==> config.mk <==
export PLATFORM = ihp-sg13g2
export DESIGN_NAME = tapped_delay_line_sync_flat
export DESIGN_NICKNAME = d
export VERILOG_FILES = /design/src/rtl/tdl_pkg.sv /design/src/rtl/tapped_delay_line_sync_if.sv /design/src/rtl/tdl_channel.sv /design/src/rtl/tapped_delay_line_sync.sv /design/src/flat_wrapper.sv
export SDC_FILE = /design/constraint.sdc
export NUM_CORES = 1
export LEC_CHECK = 0
export BUFFER_PORTS_ARGS = -buffer_cell sg13g2_buf_2
export CORE_AREA = 25 25 88 91
export DETAILED_ROUTE_END_ITERATION = 16
export DIE_AREA = 0 0 113 116
export GPL_ROUTABILITY_DRIVEN = 0
export GPL_TIMING_DRIVEN = 0
export PLACE_DENSITY_LB_ADDON = 0.15
export SYNTH_ARGS = -nofsm -noshare
export SYNTH_HDL_FRONTEND = slang
export SYNTH_SLANG_ARGS = --single-unit
==> constraint.sdc <==
create_clock -name clk -period 0.8 [get_ports clk]
set_input_delay 0.04 -clock clk [delete_from_list [all_inputs] [get_ports clk]]
set_output_delay 0.04 -clock clk [all_outputs]
set_load 0.01 [all_outputs]
==> src/rtl/tdl_pkg.sv <==
// Shared helpers for the tapped delay line: width functions and the tap index type.
package tdl_pkg;

  localparam int unsigned MaxTw = 8;

  typedef logic [MaxTw-1:0] tap_idx_t;

  function automatic int unsigned clog2(input int unsigned v);
    int unsigned r = 0;
    int unsigned x = 1;
    while (x < v) begin
      x = x << 1;
      r++;
    end
    return r;
  endfunction

  // Index width for TAPS taps; never zero so a single-tap line still has a port.
  function automatic int unsigned tw_of(input int unsigned taps);
    return (clog2(taps) == 0) ? 1 : clog2(taps);
  endfunction

  function automatic int unsigned depth_of(input int unsigned taps, input int unsigned spacing);
    return taps * spacing;
  endfunction

  // Counter must reach MIN_PW-1.
  function automatic int unsigned cnt_w_of(input int unsigned min_pw);
    return (clog2(min_pw) == 0) ? 1 : clog2(min_pw);
  endfunction

endpackage

==> src/rtl/tapped_delay_line_sync_if.sv <==
// Bus bundle between the delay line and its user: enable, inputs, window select, taps.
interface tapped_delay_line_sync_if #(
  parameter int unsigned CHANNELS = 1,
  parameter int unsigned TAPS     = 5
) ();

  localparam int unsigned TW = tdl_pkg::tw_of(TAPS);

  logic                     en;
  logic [CHANNELS-1:0]      din;
  logic [CHANNELS*TAPS-1:0] tap_o;
  logic [TW-1:0]            win_start;
  logic [TW-1:0]            win_end;
  logic [CHANNELS-1:0]      win_o;

  modport master (
    output en, din, win_start, win_end,
    input  tap_o, win_o
  );

  modport slave (
    input  en, din, win_start, win_end,
    output tap_o, win_o
  );

endinterface

==> src/rtl/tdl_channel.sv <==
// One delay line: optional min-width deglitch filter feeding a DEPTH-stage shift register.
module tdl_channel import tdl_pkg::*; #(
  parameter int unsigned TAPS        = 5,
  parameter int unsigned TAP_SPACING = 1,
  parameter int unsigned MIN_PW      = 1
) (
  input  logic            clk_i,
  input  logic            rst_i,
  input  logic            en_i,
  input  logic            din_i,
  output logic [TAPS-1:0] tap_o
);

  localparam int unsigned Depth = depth_of(TAPS, TAP_SPACING);
  localparam int unsigned CntW  = cnt_w_of(MIN_PW);
  localparam logic [CntW-1:0] CntLast = CntW'(MIN_PW - 1);

  logic [Depth-1:0] stage_q, stage_d;
  logic [CntW-1:0]  cnt_q, cnt_d;

  always_comb begin
    stage_d = stage_q;
    cnt_d   = '0;
    // Load only on the MIN_PW-th consecutive differing sample; any agreement clears the count.
    if (din_i != stage_q[0]) begin
      if (cnt_q == CntLast) begin
        stage_d[0] = din_i;
      end else begin
        cnt_d = cnt_q + CntW'(1);
      end
    end
    for (int unsigned i = 1; i < Depth; i++) begin
      stage_d[i] = stage_q[i-1];
    end
  end

  always_ff @(posedge clk_i) begin
    if (rst_i) begin
      stage_q <= '0;
      cnt_q   <= '0;
    end else if (en_i) begin
      stage_q <= stage_d;
      cnt_q   <= cnt_d;
    end
  end

  for (genvar k = 0; k < TAPS; k++) begin : g_tap
    assign tap_o[k] = stage_q[(k+1)*TAP_SPACING-1];
  end

endmodule

==> src/rtl/tapped_delay_line_sync.sv <==
// Multi-channel clocked tapped delay line with a shared runtime-selected tap window.
module tapped_delay_line_sync import tdl_pkg::*; #(
  parameter int unsigned CHANNELS    = 1,
  parameter int unsigned TAPS        = 5,
  parameter int unsigned TAP_SPACING = 1,
  parameter int unsigned MIN_PW      = 1
) (
  input  logic                    clk,
  input  logic                    reset,
  tapped_delay_line_sync_if.slave bus
);

  tap_idx_t start_idx, end_idx;
  logic     win_valid;

  assign start_idx = tap_idx_t'(bus.win_start);
  assign end_idx   = tap_idx_t'(bus.win_end);
  // Out-of-range or empty/reversed selections disable the window entirely.
  assign win_valid = (start_idx < end_idx) && (end_idx < tap_idx_t'(TAPS));

  for (genvar c = 0; c < CHANNELS; c++) begin : g_ch
    logic [TAPS-1:0] taps;
    logic            sel_start, sel_end;

    tdl_channel #(
      .TAPS        (TAPS),
      .TAP_SPACING (TAP_SPACING),
      .MIN_PW      (MIN_PW)
    ) u_ch (
      .clk_i (clk),
      .rst_i (reset),
      .en_i  (bus.en),
      .din_i (bus.din[c]),
      .tap_o (taps)
    );

    assign bus.tap_o[c*TAPS +: TAPS] = taps;

    always_comb begin
      sel_start = 1'b0;
      sel_end   = 1'b0;
      for (int unsigned k = 0; k < TAPS; k++) begin
        if (tap_idx_t'(k) == start_idx) sel_start = taps[k];
        if (tap_idx_t'(k) == end_idx)   sel_end   = taps[k];
      end
    end

    assign bus.win_o[c] = win_valid & sel_start & ~sel_end;
  end

endmodule

==> src/flat_wrapper.sv <==
// flat-port wrapper written by rule: the top's interface ports become plain ports
module tapped_delay_line_sync_flat import tdl_pkg::*;
#(
  parameter int unsigned CHANNELS    = 1,
  parameter int unsigned TAPS        = 5,
  parameter int unsigned TAP_SPACING = 1,
  parameter int unsigned MIN_PW      = 1
)
  (clk, reset, bus_en, bus_din, bus_win_start, bus_win_end, bus_tap_o, bus_win_o);
  tapped_delay_line_sync_if #(.CHANNELS(CHANNELS), .TAPS(TAPS)) bus_i ();
  input  logic clk;
  input  logic reset;
  input wire logic [$bits(bus_i.en)-1:0] bus_en;
  input wire logic [$bits(bus_i.din)-1:0] bus_din;
  input wire logic [$bits(bus_i.win_start)-1:0] bus_win_start;
  input wire logic [$bits(bus_i.win_end)-1:0] bus_win_end;
  output wire logic [$bits(bus_i.tap_o)-1:0] bus_tap_o;
  output wire logic [$bits(bus_i.win_o)-1:0] bus_win_o;
  assign bus_i.en = bus_en;
  assign bus_i.din = bus_din;
  assign bus_i.win_start = bus_win_start;
  assign bus_i.win_end = bus_win_end;
  assign bus_tap_o = bus_i.tap_o;
  assign bus_win_o = bus_i.win_o;
  tapped_delay_line_sync #(.CHANNELS(CHANNELS), .TAPS(TAPS), .TAP_SPACING(TAP_SPACING), .MIN_PW(MIN_PW)) u_core (.clk(clk), .reset(reset), .bus(bus_i));
endmodule
; Yosys cells after proc, flatten, opt, wreduce, memory -nomap -nowiden
; Index checks and enable logic that the tools add are counted.
[totals]
input_bits = 10
output_inout_bits = 6
register_bits = 6
[classes]
n_mux = 12
reduce_logical = 4
n_addsub = 1
n_eq_ne = 9
order_cmp = 2
bitwise_logic = 4
[ops]
columns = operator, n
row1 = $logic_not 8->1, 2
row2 = $eq 2x3->1 const A, 4
row3 = $mux 1, 12
row4 = $eq 1x3->1 const A, 2
row5 = $eq 3x3->1 const A, 2
row6 = $lt 3x3->1, 1
row7 = $lt 3x3->1 const B, 1
row8 = $reduce_and 3->1, 1
row9 = $and 1x1->1, 2
row10 = $not 1->1, 2
row11 = $add 1x1->1 const B, 1
row12 = $logic_and 1x1->1, 1
row13 = $ne 1x1->1, 1

; Longest topological paths before layout
; Gate-level depths: netlist of run 1.
[logic_depth]
ltp_word = 8
ltp_mapped = 4

; Hierarchy
; Synthesis of run 1 repeated with hierarchy kept, for this count alone.
[hier_totals]
cells_unflattened = 32
area_unflattened_um2 = 520.7
[by_module_without_submodules]
columns = mod, seq_area_each_um2, instances, cells_per_inst, area_each_um2
row1 = tdl_channel, 244.9, 1, 21, 379.2
row2 = tapped_delay_line_sync, 0.0, 1, 11, 141.5

; Worst setup path before layout of run 1
; No wires, ideal clock.
[synth_timing]
kind = register -> output
startpoint = register u_core.g_ch[0].u_ch.stage_q[2]
endpoint = output port bus_win_o
n_path_buf = 0
path_stages_with_launch = 4
setup_slack_ps = 168
arrival_ps = 592
required_time_ps = 760
path_cell_list = dfrbpq_1 > mux4_1 > inv_1 > nor4_2
[synth_via]
elab_chain_cells = 5
word_cells_on_any_way = 9
[synth_rtl]
columns = item, line_no
row1 = "start, declared", tdl_channel.sv:18  ; logic [Depth-1:0] stage_q, stage_d;
row2 = "start signal, assigned", tdl_channel.sv:42  ; stage_q <= stage_d;
row3 = "$mux 1, on equally long branches (3 in series)", "tapped_delay_line_sync.sv:43, tapped_delay_line_sync.sv:44"
row4 = $and 1x1->1 / $not 1->1 (equally long branches), tapped_delay_line_sync.sv:48  ; assign bus.win_o[c] = win_valid & sel_start & ~sel_end;
row5 = $and 1x1->1 (*), tapped_delay_line_sync.sv:48
row6 = "end, declared", flat_wrapper.sv:18  ; output wire logic [$bits(bus_i.win_o)-1:0] bus_win_o;
; Mark *: on every way between the ends. The rest lies on a longest branch, timed or not.

; Worst setup path in the final report of run 1
; Same ends and word-level chain as after synthesis.

==> results.txt, run 1 <==
status -> complete, but fails checks
failing checks -> setup timing
drt total wl -> 1410 um
Area growth syn-to-layout -> 50.2%
WS Path Type -> reg -> out
setup slack at placement -> 0.0699 ns
Layout Utilization -> 19.8%
leakage power -> 0.201 uW
Hold Fails Final Rpt -> 0
Residual DRC -> 0
die width -> 113 um
max-fanout violation count -> 0
yosys warns -> 1
global route overflow -> 0
most frequent cells after synthesis -> a21oi_1 (8), dfrbpq_1 (5), nand2_1 (5), nand2b_1 (5), inv_1 (3)
fin crit share -> 102%
IO Pins -> 16
dpl cell area -> 691 um^2
peak supply drop -> 0.00342 V
hold endpoint -> u_core.g_ch[0].u_ch.tap_o[0]
CP Launch Type -> flip-flop
Fmax -> 1220 MHz
worst setup path start -> u_core.g_ch[0].u_ch.tap_o[2]
antenna violations before repair -> 0
RSZ-0062 raised after global routing -> true
r2r endpoint -> u_core.g_ch[0].u_ch.tap_o[3]
cell area after synthesis -> 528 um^2
final slew viol count -> 0
Wirelength per Cell -> 22.8 um
WP data arrival -> 0.78 ns
vias post-DR -> 293
Final setup viols -> 1
sequential share of the synthesized area -> 46.4%
Mapped Cells -> 34
setup TNS -> -0.0177 ns
Slew Limit Headroom -> 94.8%
max-cap violation count -> 0
crit-path max cell delay -> 0.20 ns
vias per cell -> 4.73
setup ws final -> -0.0177 ns
fraction of layout cells with a size suffix above 1 -> 45.2%
DR pass1 iterations -> 4
worst path cell trace -> mux4_1 -> inv_1 -> nor4_2 -> buf_2
fin crit period -> 0.818 ns
CTS buffer count -> 3
Tapcells -> 0
Syn Area/Cell -> 15.5 um^2
HPWL Detailed -> 1150 um
Reg2Reg Launch Point -> u_core.g_ch[0].u_ch.tap_o[3]
post-route ant nets -> 0
finished layout cell area -> 793 um^2
total chip power -> 552 uW
Worst path slowest cell -> dfrbpq_2
worst-skew pair later-pin latency -> 0.14 ns
hold path cells -> 2
vias in the first global route -> 314
top post-synthesis cells by area -> dfrbpq_1 (46%), a21oi_1 (14%), nand2b_1 (8.6%)
Worst Path Max Fanout -> 4
row cnt -> 17
Worst R2R Setup Slack -> 0.26 ns
most numerous cell in the Yosys netlist -> a21oi_1
post-synth top area share -> 46.4%
Pwr per Cell Area -> 696 mW/mm^2
H-tree depth -> 1
Hold-fix buffers, CTS -> 0
fin nets -> 73
Total GRT Usage -> 1.68%
Antenna Cells -> 0
Yosys reg bits -> 5
CP Data Required Time -> 0.76 ns
1st-iter DRT viols -> 32
Die ar. -> 0.0131 mm^2
max FFs per register -> 5
CTS tree -> built
CTS clock-pin slew for the worst setup and hold paths -> 0.04 ns
post-synth top area cell -> dfrbpq_1
largest net degree at the start of global routing -> 9
Die Ht -> 116 um
first-pass GRT wire length -> 2150 um
HP Class -> in -> reg
buffers plus inverters on the worst setup path -> 2
root buffer cell -> buf_2
CP endpoint kind -> output pin
CTS sink cnt -> 5
Worst Tran Pin Value -> 0.131 ns
crit-path leading delay family -> flip-flops
skew final -> 0.000183 ns
dominant synthesized flop cell -> dfrbpq_1
Initial Util -> 13.2%
core area -> 0.00401 mm^2
IO Port Bufs -> 14
clock tree buffer depth -> 2
Worst Reg-to-Reg Cells -> 3
Cell variety after synth -> 12
min-delay src -> reset
==> power by group <==
group          internal, uW  switching [uW]
clock                  77.2            62.5
combinational          33.2            30.3
sequential              346            1.99
total                   457            94.8
==> kinds of logic after synthesis <==
family | count (synthesis) | synth area share, %
buf+inv | 4 | 4.81
other cells | 1 | 1.37
mux | 1 | 7.22
compound gates | 9 | 15.5
flops | 5 | 46.4
simple gates | 14 | 24.7
==> through the flow <==
| stage | std cells | hold slack [ns] |
|---|---|---|
| floorplan | 38 | 0.0927 |
| global placement | 52 | 0.204 |
| detailed placement | 53 | 0.204 |
| CTS | 60 | 0.0485 |
| global route | 62 | 0.0391 |
| finish | 62 | 0.0473 |
==> worst max path at each step <==
stage	end	slack, ns	cells after the start
2_1_floorplan	bus_win_o	0.17	3
3_3_place_gp	bus_win_o	0.06	4
3_5_place_dp	bus_win_o	0.07	4
4_1_cts	bus_win_o	-0.05	5
5_1_grt	bus_win_o	-0.08	5
6_report	bus_win_o	-0.02	4
==> metal layers <==
layer / global-route usage (%) / up-vias / routed length, um
Metal5: 0 / - / 0
Metal4: 0 / 0 / 0
Metal3: 3.02 / 0 / 760
Metal2: 3.76 / 124 / 653
Metal1: - / 169 / -
==> placed cells by master (no fill, tap or decap) <==
master    Yosys  layout
a21oi_2       0       3
nand2b_1      5       5
dfrbpq_2      0       4
or2_1         1       1
dfrbpq_1      5       1
buf_1         0       5
buf_2         1      19
nand2_1       5       5
nor4_2        1       1
tiehi         1       5
inv_1         3       4
mux4_1        1       1
nor3_1        2       1
o21ai_1       1       1
a21oi_1       8       5
nor3_2        0       1
==> timing repair <==
| action | in CTS | in global routing |
|---|---|---|
| endpoints found under the setup margin | 1 | 1 |
| pin swaps | 3 | 2 |
| cloned | 0 | 0 |
| setup buffers | 3 | 2 |
| resized for setup | 6 | 2 |
==> area by class of cell <==
cell class              instances  area, um^2
clock inverters                 1        5.44
tie cells                       5        36.3
clock buffers                   3        27.2
multi-input cells              24         274
flip-flops and latches          5         252
fillers                       300        3220
repair buffers                 20         172
plain buffers                   1        9.07
inverters                       3        16.3
No activity file was read; power rests on OpenSTA's default activity.
==> inputs of run 2 (changes only) <==
--- a/config.mk
+++ b/config.mk
@@ -5,6 +5,7 @@
 export SDC_FILE = /design/constraint.sdc
 export NUM_CORES = 1
 export LEC_CHECK = 0
+export ABC_AREA = 1
 export BUFFER_PORTS_ARGS = -buffer_cell sg13g2_buf_2
 export CORE_AREA = 25 25 88 91
 export DETAILED_ROUTE_END_ITERATION = 16
==> results.txt, run 2 <==
status -> finished clean (was complete, but fails checks)
max FFs per register -> 5 (unchanged)
leakage power -> 0.196 uW (was 0.201 uW)
1st-iter DRT viols -> 13 (was 32)
Global Route Metal3 Usage -> 3.36% (was 3.02%)
peak supply drop -> 0.00330 V (was 0.00342 V)
Initial Util -> 14.9% (was 13.2%)
r2r endpoint -> u_core.g_ch[0].u_ch.tap_o[4] (was u_core.g_ch[0].u_ch.tap_o[3])
dpl cell area -> 762 um^2 (was 691 um^2)
commonest non-fill, non-tap cell in the layout -> buf_2 (unchanged)
CTS buffer count -> 3 (unchanged)
fin crit share -> 96.1% (was 102%)
Worst Path Max Fanout -> 3 (was 4)
CTS tree -> built (unchanged)
Metal2 GRT Util -> 3.06% (was 3.76%)
CTS sink cnt -> 5 (unchanged)
yosys warns -> 1 (unchanged)
max-fanout violation count -> 0 (unchanged)
vias in the first global route -> 345 (was 314)
HPWL Detailed -> 1190 um (was 1150 um)
Die Ht -> 116 um (unchanged)
antenna violations before repair -> 0 (unchanged)
Wirelength per Cell -> 19.2 um (was 22.8 um)
IO Port Bufs -> 15 (was 14)
CP endpoint kind -> output pin (unchanged)
FF+latch area -> 252 um^2 (unchanged)
row cnt -> 17 (unchanged)
Area growth syn-to-layout -> 47.1% (was 50.2%)
worst setup path start -> u_core.g_ch[0].u_ch.tap_o[2] (unchanged)
Worst Tran Pin Value -> 0.115 ns (was 0.131 ns)
hold slack -> 0.0606 ns (was 0.0473 ns)
final slew viol count -> 0 (unchanged)
WP data arrival -> 0.73 ns (was 0.78 ns)
Metal2 WL -> 590 um (was 653 um)
fillcell total -> 307 (was 300)
routed length on Metal3 -> 867 um (was 760 um)
top post-synthesis cells by area -> dfrbpq_1 (41%), nand2_2 (9.1%), a21oi_1 (9.1%) (was dfrbpq_1 (46%), a21oi_1 (14%), nand2b_1 (8.6%))
Reg2Reg Launch Point -> u_core.g_ch[0].u_ch.tap_o[3] (unchanged)
core area -> 0.00401 mm^2 (unchanged)
max-cap violation count -> 0 (unchanged)
IO Pins -> 16 (unchanged)
root buffer cell -> buf_2 (unchanged)
Fmax -> 1300 MHz (was 1220 MHz)
post-route ant nets -> 0 (unchanged)
most frequent cells after synthesis -> a21oi_1 (6), nor2_1 (6), o21ai_1 (6) (was a21oi_1 (8), dfrbpq_1 (5), nand2_1 (5), nand2b_1 (5), inv_1 (3))
hold endpoint -> u_core.g_ch[0].u_ch.tap_o[3] (was u_core.g_ch[0].u_ch.tap_o[0])
Residual DRC -> 0 (unchanged)
hold path cells -> 2 (unchanged)
fin nets -> 87 (was 73)
fraction of layout cells with a size suffix above 1 -> 52.6% (was 45.2%)
Syn Area/Cell -> 13.0 um^2 (was 15.5 um^2)
Tapcells -> 0 (unchanged)
vias per cell -> 4.25 (was 4.73)
Final setup viols -> 0 (was 1)
most frequent cells in the layout -> buf_2 (18), buf_1 (7), a21oi_1 (6), nand2_2 (6), o21ai_1 (6)
Most Frequent Cell on Critical Path -> nor2_2
global route overflow -> 0 (unchanged)
vias post-DR -> 323 (was 293)
worst path cell trace -> inv_4 -> nor2_2 -> nor2_2 -> nor2_2 -> nand2_1 -> nor2b_2 -> buf_2 (was mux4_1 -> inv_1 -> nor4_2 -> buf_2)
largest net degree at the start of global routing -> 7 (was 9)
Worst path slowest cell -> dfrbpq_2 (unchanged)
RSZ-0062 raised after global routing -> true (unchanged)
Slew Limit Headroom -> 95.4% (was 94.8%)
CP Launch Type -> flip-flop (unchanged)
skew final -> 0.00204 ns (was 0.000183 ns)
fin crit period -> 0.769 ns (was 0.818 ns)
Mapped Cells -> 46 (was 34)
finished layout cell area -> 878 um^2 (was 793 um^2)
setup slack at placement -> 0.114 ns (was 0.0699 ns)
total chip power -> 613 uW (was 552 uW)
area of the multi-input gates -> 310 um^2 (was 274 um^2)
WS Path Type -> reg -> out (unchanged)
Antenna Cells -> 0 (unchanged)
Yosys reg bits -> 5 (unchanged)
setup ws final -> 0.0311 ns (was -0.0177 ns)
sequential share of the synthesized area -> 41.0% (was 46.4%)
Total GRT Usage -> 1.62% (was 1.68%)
dominant synthesized flop cell -> dfrbpq_1 (unchanged)
HP Class -> in -> reg (unchanged)
crit-path max cell delay -> 0.21 ns (was 0.20 ns)
worst-skew pair later-pin latency -> 0.14 ns (about the same)
GR peak layer -> Metal3 (was Metal2)
first-pass GRT wire length -> 2150 um (unchanged)
Die ar. -> 0.0131 mm^2 (unchanged)
cell area after synthesis -> 597 um^2 (was 528 um^2)
H-tree depth -> 1 (unchanged)
post-synth top area share -> 41.0% (was 46.4%)
Worst R2R Setup Slack -> 0.25 ns (was 0.26 ns)
die width -> 113 um (unchanged)
routed wl Metal4 -> 0 um (unchanged)
grt Metal4 use -> 0% (unchanged)
post-synth top area cell -> dfrbpq_1 (unchanged)
Worst Reg-to-Reg Cells -> 3 (unchanged)
clock tree buffer depth -> 2 (unchanged)
Cell variety after synth -> 14 (was 12)
drt total wl -> 1460 um (was 1410 um)
CP Data Required Time -> 0.76 ns (about the same)
Pwr per Cell Area -> 699 mW/mm^2 (was 696 mW/mm^2)
DR pass1 iterations -> 2 (was 4)
CTS clock-pin slew for the worst setup and hold paths -> 0.04 ns (about the same)
min-delay src -> bus_en (was reset)
Hold Fails Final Rpt -> 0 (unchanged)
run 2: per-layer routing:
| layer | vias up | part of all wire [%] |
|---|---|---|
| Metal1 | 203 | - |
| Metal3 | 0 | 60 |
| Metal4 | 0 | 0 |
| Metal2 | 120 | 40 |
| Metal5 | - | 0 |
run 2: per-stage QoR:
stage | util (%) | instances | TNS, ns
after floorplan | - | 50 | 0
after global placement | 19.0 | 65 | 0
after detailed placement | 19.0 | 65 | 0
after CTS | 20.9 | 74 | 0
after global routing | 21.9 | 76 | -0.0453
final | 21.9 | 76 | 0
run 2: kinds of logic after synthesis:
group,count (synthesis),share of synthesized area (%)
simple gates,20,30.1
compound gates,12,18.2
buf+inv,8,9.42
flops,5,41.0
other cells,1,1.22
run 2: final cells by class:
type,count,area share [%]
clock buffer,3,3.10
clock inverter,1,0.620
inverter,8,6.82
multi-input combinational,32,35.3
sequential,5,28.7
tie,5,4.13
timing repair buffer,22,21.3
run 2: timing repair:
action	4_1_cts	5_1_grt
hold endpoints to repair	0	0
hold buffers	0	0
endpoints found under the setup margin	1	1
pin swaps	2	3
resized for setup	3	7
setup buffers	5	2
run 2: where the power goes:
group | switching, uW | internal, uW | total (uW)
sequential | 9.10 | 360 | 369
clock | 63.2 | 77.2 | 141
combinational | 54.8 | 49.0 | 104
total | 127 | 486 | 613
run 2: how the worst max path moves through the flow:
stage           endpoint  slack [ns]
2_1_floorplan  bus_win_o        0.24
3_3_place_gp   bus_win_o        0.11
3_5_place_dp   bus_win_o        0.11
4_1_cts        bus_win_o       0.007
5_1_grt        bus_win_o       -0.05
6_report       bus_win_o        0.03
run 2: worst max-delay path, delay by kind of cell, from the launching register on:
family / cells / cell delay, ns
flops: 1 / 0.21
buf+inv: 2 / 0.12
simple gates: 5 / 0.26
==> inputs of run 3 (changes only) <==
--- a/config.mk
+++ b/config.mk
@@ -12,7 +12,7 @@
 export DIE_AREA = 0 0 113 116
 export GPL_ROUTABILITY_DRIVEN = 0
 export GPL_TIMING_DRIVEN = 0
-export PLACE_DENSITY_LB_ADDON = 0.15
+export PLACE_DENSITY = 0.41
 export SYNTH_ARGS = -nofsm -noshare
 export SYNTH_HDL_FRONTEND = slang
 export SYNTH_SLANG_ARGS = --single-unit
==> results.txt, run 3 (synthesis gave the netlist of run 2 again) <==
status -> finished clean (unchanged)
max-cap violation count -> 0 (unchanged)
Hold Fails Final Rpt -> 0 (unchanged)
clock tree buffer depth -> 2 (unchanged)
finished layout cell area -> 846 um^2 (was 878 um^2)
max FFs per register -> 5 (unchanged)
CTS sink cnt -> 5 (unchanged)
skew final -> 0.00275 ns (was 0.00204 ns)
Metal2 WL -> 645 um (was 590 um)
CTS tree -> built (unchanged)
core area -> 0.00401 mm^2 (unchanged)
Initial Util -> 14.9% (unchanged)
Pwr per Cell Area -> 721 mW/mm^2 (was 699 mW/mm^2)
FF+latch area -> 252 um^2 (unchanged)
dpl cell area -> 762 um^2 (unchanged)
RSZ-0062 raised after global routing -> true (unchanged)
Die Ht -> 116 um (unchanged)
1st-iter DRT viols -> 41 (was 13)
CP endpoint kind -> output pin (unchanged)
Antenna Cells -> 0 (unchanged)
fin crit share -> 97.6% (was 96.1%)
Area growth syn-to-layout -> 41.6% (was 47.1%)
area of the multi-input gates -> 299 um^2 (was 310 um^2)
WS Path Type -> reg -> out (unchanged)
max-fanout violation count -> 0 (unchanged)
routed length on Metal3 -> 845 um (was 867 um)
Total GRT Usage -> 1.63% (was 1.62%)
vias per cell -> 4.60 (was 4.25)
largest net degree at the start of global routing -> 7 (unchanged)
IO Port Bufs -> 15 (unchanged)
fraction of layout cells with a size suffix above 1 -> 52.1% (was 52.6%)
CP Data Required Time -> 0.76 ns (about the same)
commonest non-fill, non-tap cell in the layout -> buf_2 (unchanged)
Final setup viols -> 0 (unchanged)
fillcell total -> 294 (was 307)
Hold-fix buffers, CTS -> 0 (unchanged)
first-pass GRT wire length -> 2120 um (was 2150 um)
IO Pins -> 16 (unchanged)
leakage power -> 0.200 uW (was 0.196 uW)
fin nets -> 84 (was 87)
worst-skew pair later-pin latency -> 0.15 ns (was 0.14 ns)
routed wl Metal4 -> 0 um (unchanged)
final slew viol count -> 0 (unchanged)
Die ar. -> 0.0131 mm^2 (unchanged)
Worst Path Max Fanout -> 3 (unchanged)
Residual DRC -> 0 (unchanged)
CTS clock-pin slew for the worst setup and hold paths -> 0.04 ns (about the same)
most frequent cells in the layout -> buf_2 (18), a21oi_1 (6), nand2_2 (6), o21ai_1 (6), tiehi (5) (was buf_2 (18), buf_1 (7), a21oi_1 (6), nand2_2 (6), o21ai_1 (6))
Non-Filler Instances -> 73 (was 76)
global route overflow -> 0 (unchanged)
CTS buffer count -> 3 (unchanged)
post-route ant nets -> 0 (unchanged)
HPWL Detailed -> 1220 um (was 1190 um)
Tapcells -> 0 (unchanged)
drt total wl -> 1490 um (was 1460 um)
root buffer cell -> buf_2 (unchanged)
Worst Tran Pin Value -> 0.114 ns (was 0.115 ns)
setup TNS -> 0 ns (unchanged)
die width -> 113 um (unchanged)
vias post-DR -> 336 (was 323)
vias in the first global route -> 340 (was 345)
DR pass1 iterations -> 2 (unchanged)
fin crit period -> 0.780 ns (was 0.769 ns)
antenna violations before repair -> 0 (unchanged)
Placed Instances -> 65 (unchanged)
H-tree depth -> 1 (unchanged)
WP data arrival -> 0.74 ns (was 0.73 ns)
peak supply drop -> 0.00393 V (was 0.00330 V)
Fmax -> 1280 MHz (was 1300 MHz)
row cnt -> 17 (unchanged)
Wirelength per Cell -> 20.4 um (was 19.2 um)
HP Class -> in -> reg (unchanged)
Slew Limit Headroom -> 95.5% (was 95.4%)
CP Launch Type -> flip-flop (unchanged)
[run 3: cell count changes in the layout (fill, tap and decap cells not counted)]
cell,change
nor2_1,+1
nor3_1,+1
nor2_2,-1
buf_1,-3
nor3_2,-1
[run 3: area by class of cell]
type                    count  share of cell area (%)
clock buffers               3                    3.22
clock inverters             1                   0.644
inverters                   8                    7.08
multi-input cells          32                    35.4
flip-flops and latches      5                    29.8
tie cells                   5                    4.29
repair buffers             19                    19.5
[run 3: metrics by stage]
stage          power, uW  setup slack, ns  util [%]  hold slack, ns
5_1_grt              645          -0.0581      21.1          0.0586
4_1_cts              607          0.00480      20.3          0.0591
3_5_place_dp         459            0.112      19.0           0.215
2_1_floorplan        414            0.237         -           0.111
3_3_place_gp         459            0.108      19.0           0.214
6_report             609           0.0195      21.1          0.0590
[run 3: metal layers]
metal,global-route usage [%],part of all wire (%),up-vias
Metal4,0,0,0
Metal3,3.02,57,0
Metal2,3.52,43,140
Metal1,-,-,196
Metal5,0,0,-
[run 3: repair_timing]
item	4_1_cts	5_1_grt
gates resized for setup	3	5
setup buffers	2	2
setup endpoints to repair	1	1
pin swaps	0	3
[run 3: critical path, stage by stage (launching register included)]
cell and delay [ns]:
dfrbpq_2 0.20, o21ai_1 0.09, nand2_1 0.07, nand2_1 0.05, nor2b_2 0.10, buf_2 0.08
[run 3: final timing paths]
kind,slack (ns),endpoint,cells past startpoint,from
worst max-delay path,0.02,bus_win_o,5,u_core.g_ch[0].u_ch.tap_o[2]
worst min-delay path,0.06,u_core.g_ch[0].u_ch.tap_o[3],2,bus_en
worst max register to register,0.25,u_core.g_ch[0].u_ch.tap_o[3],3,u_core.g_ch[0].u_ch.tap_o[3]
worst min register to register,0.30,u_core.g_ch[0].u_ch.tap_o[1],2,u_core.g_ch[0].u_ch.tap_o[0]
[run 3: power by group]
| part | total [uW] | internal, uW | switching (uW) |
|---|---|---|---|
| registers | 369 | 360 | 9.13 |
| logic | 98.6 | 45.5 | 53.1 |
| clock network | 142 | 77.2 | 64.3 |
| total | 609 | 483 | 127 |
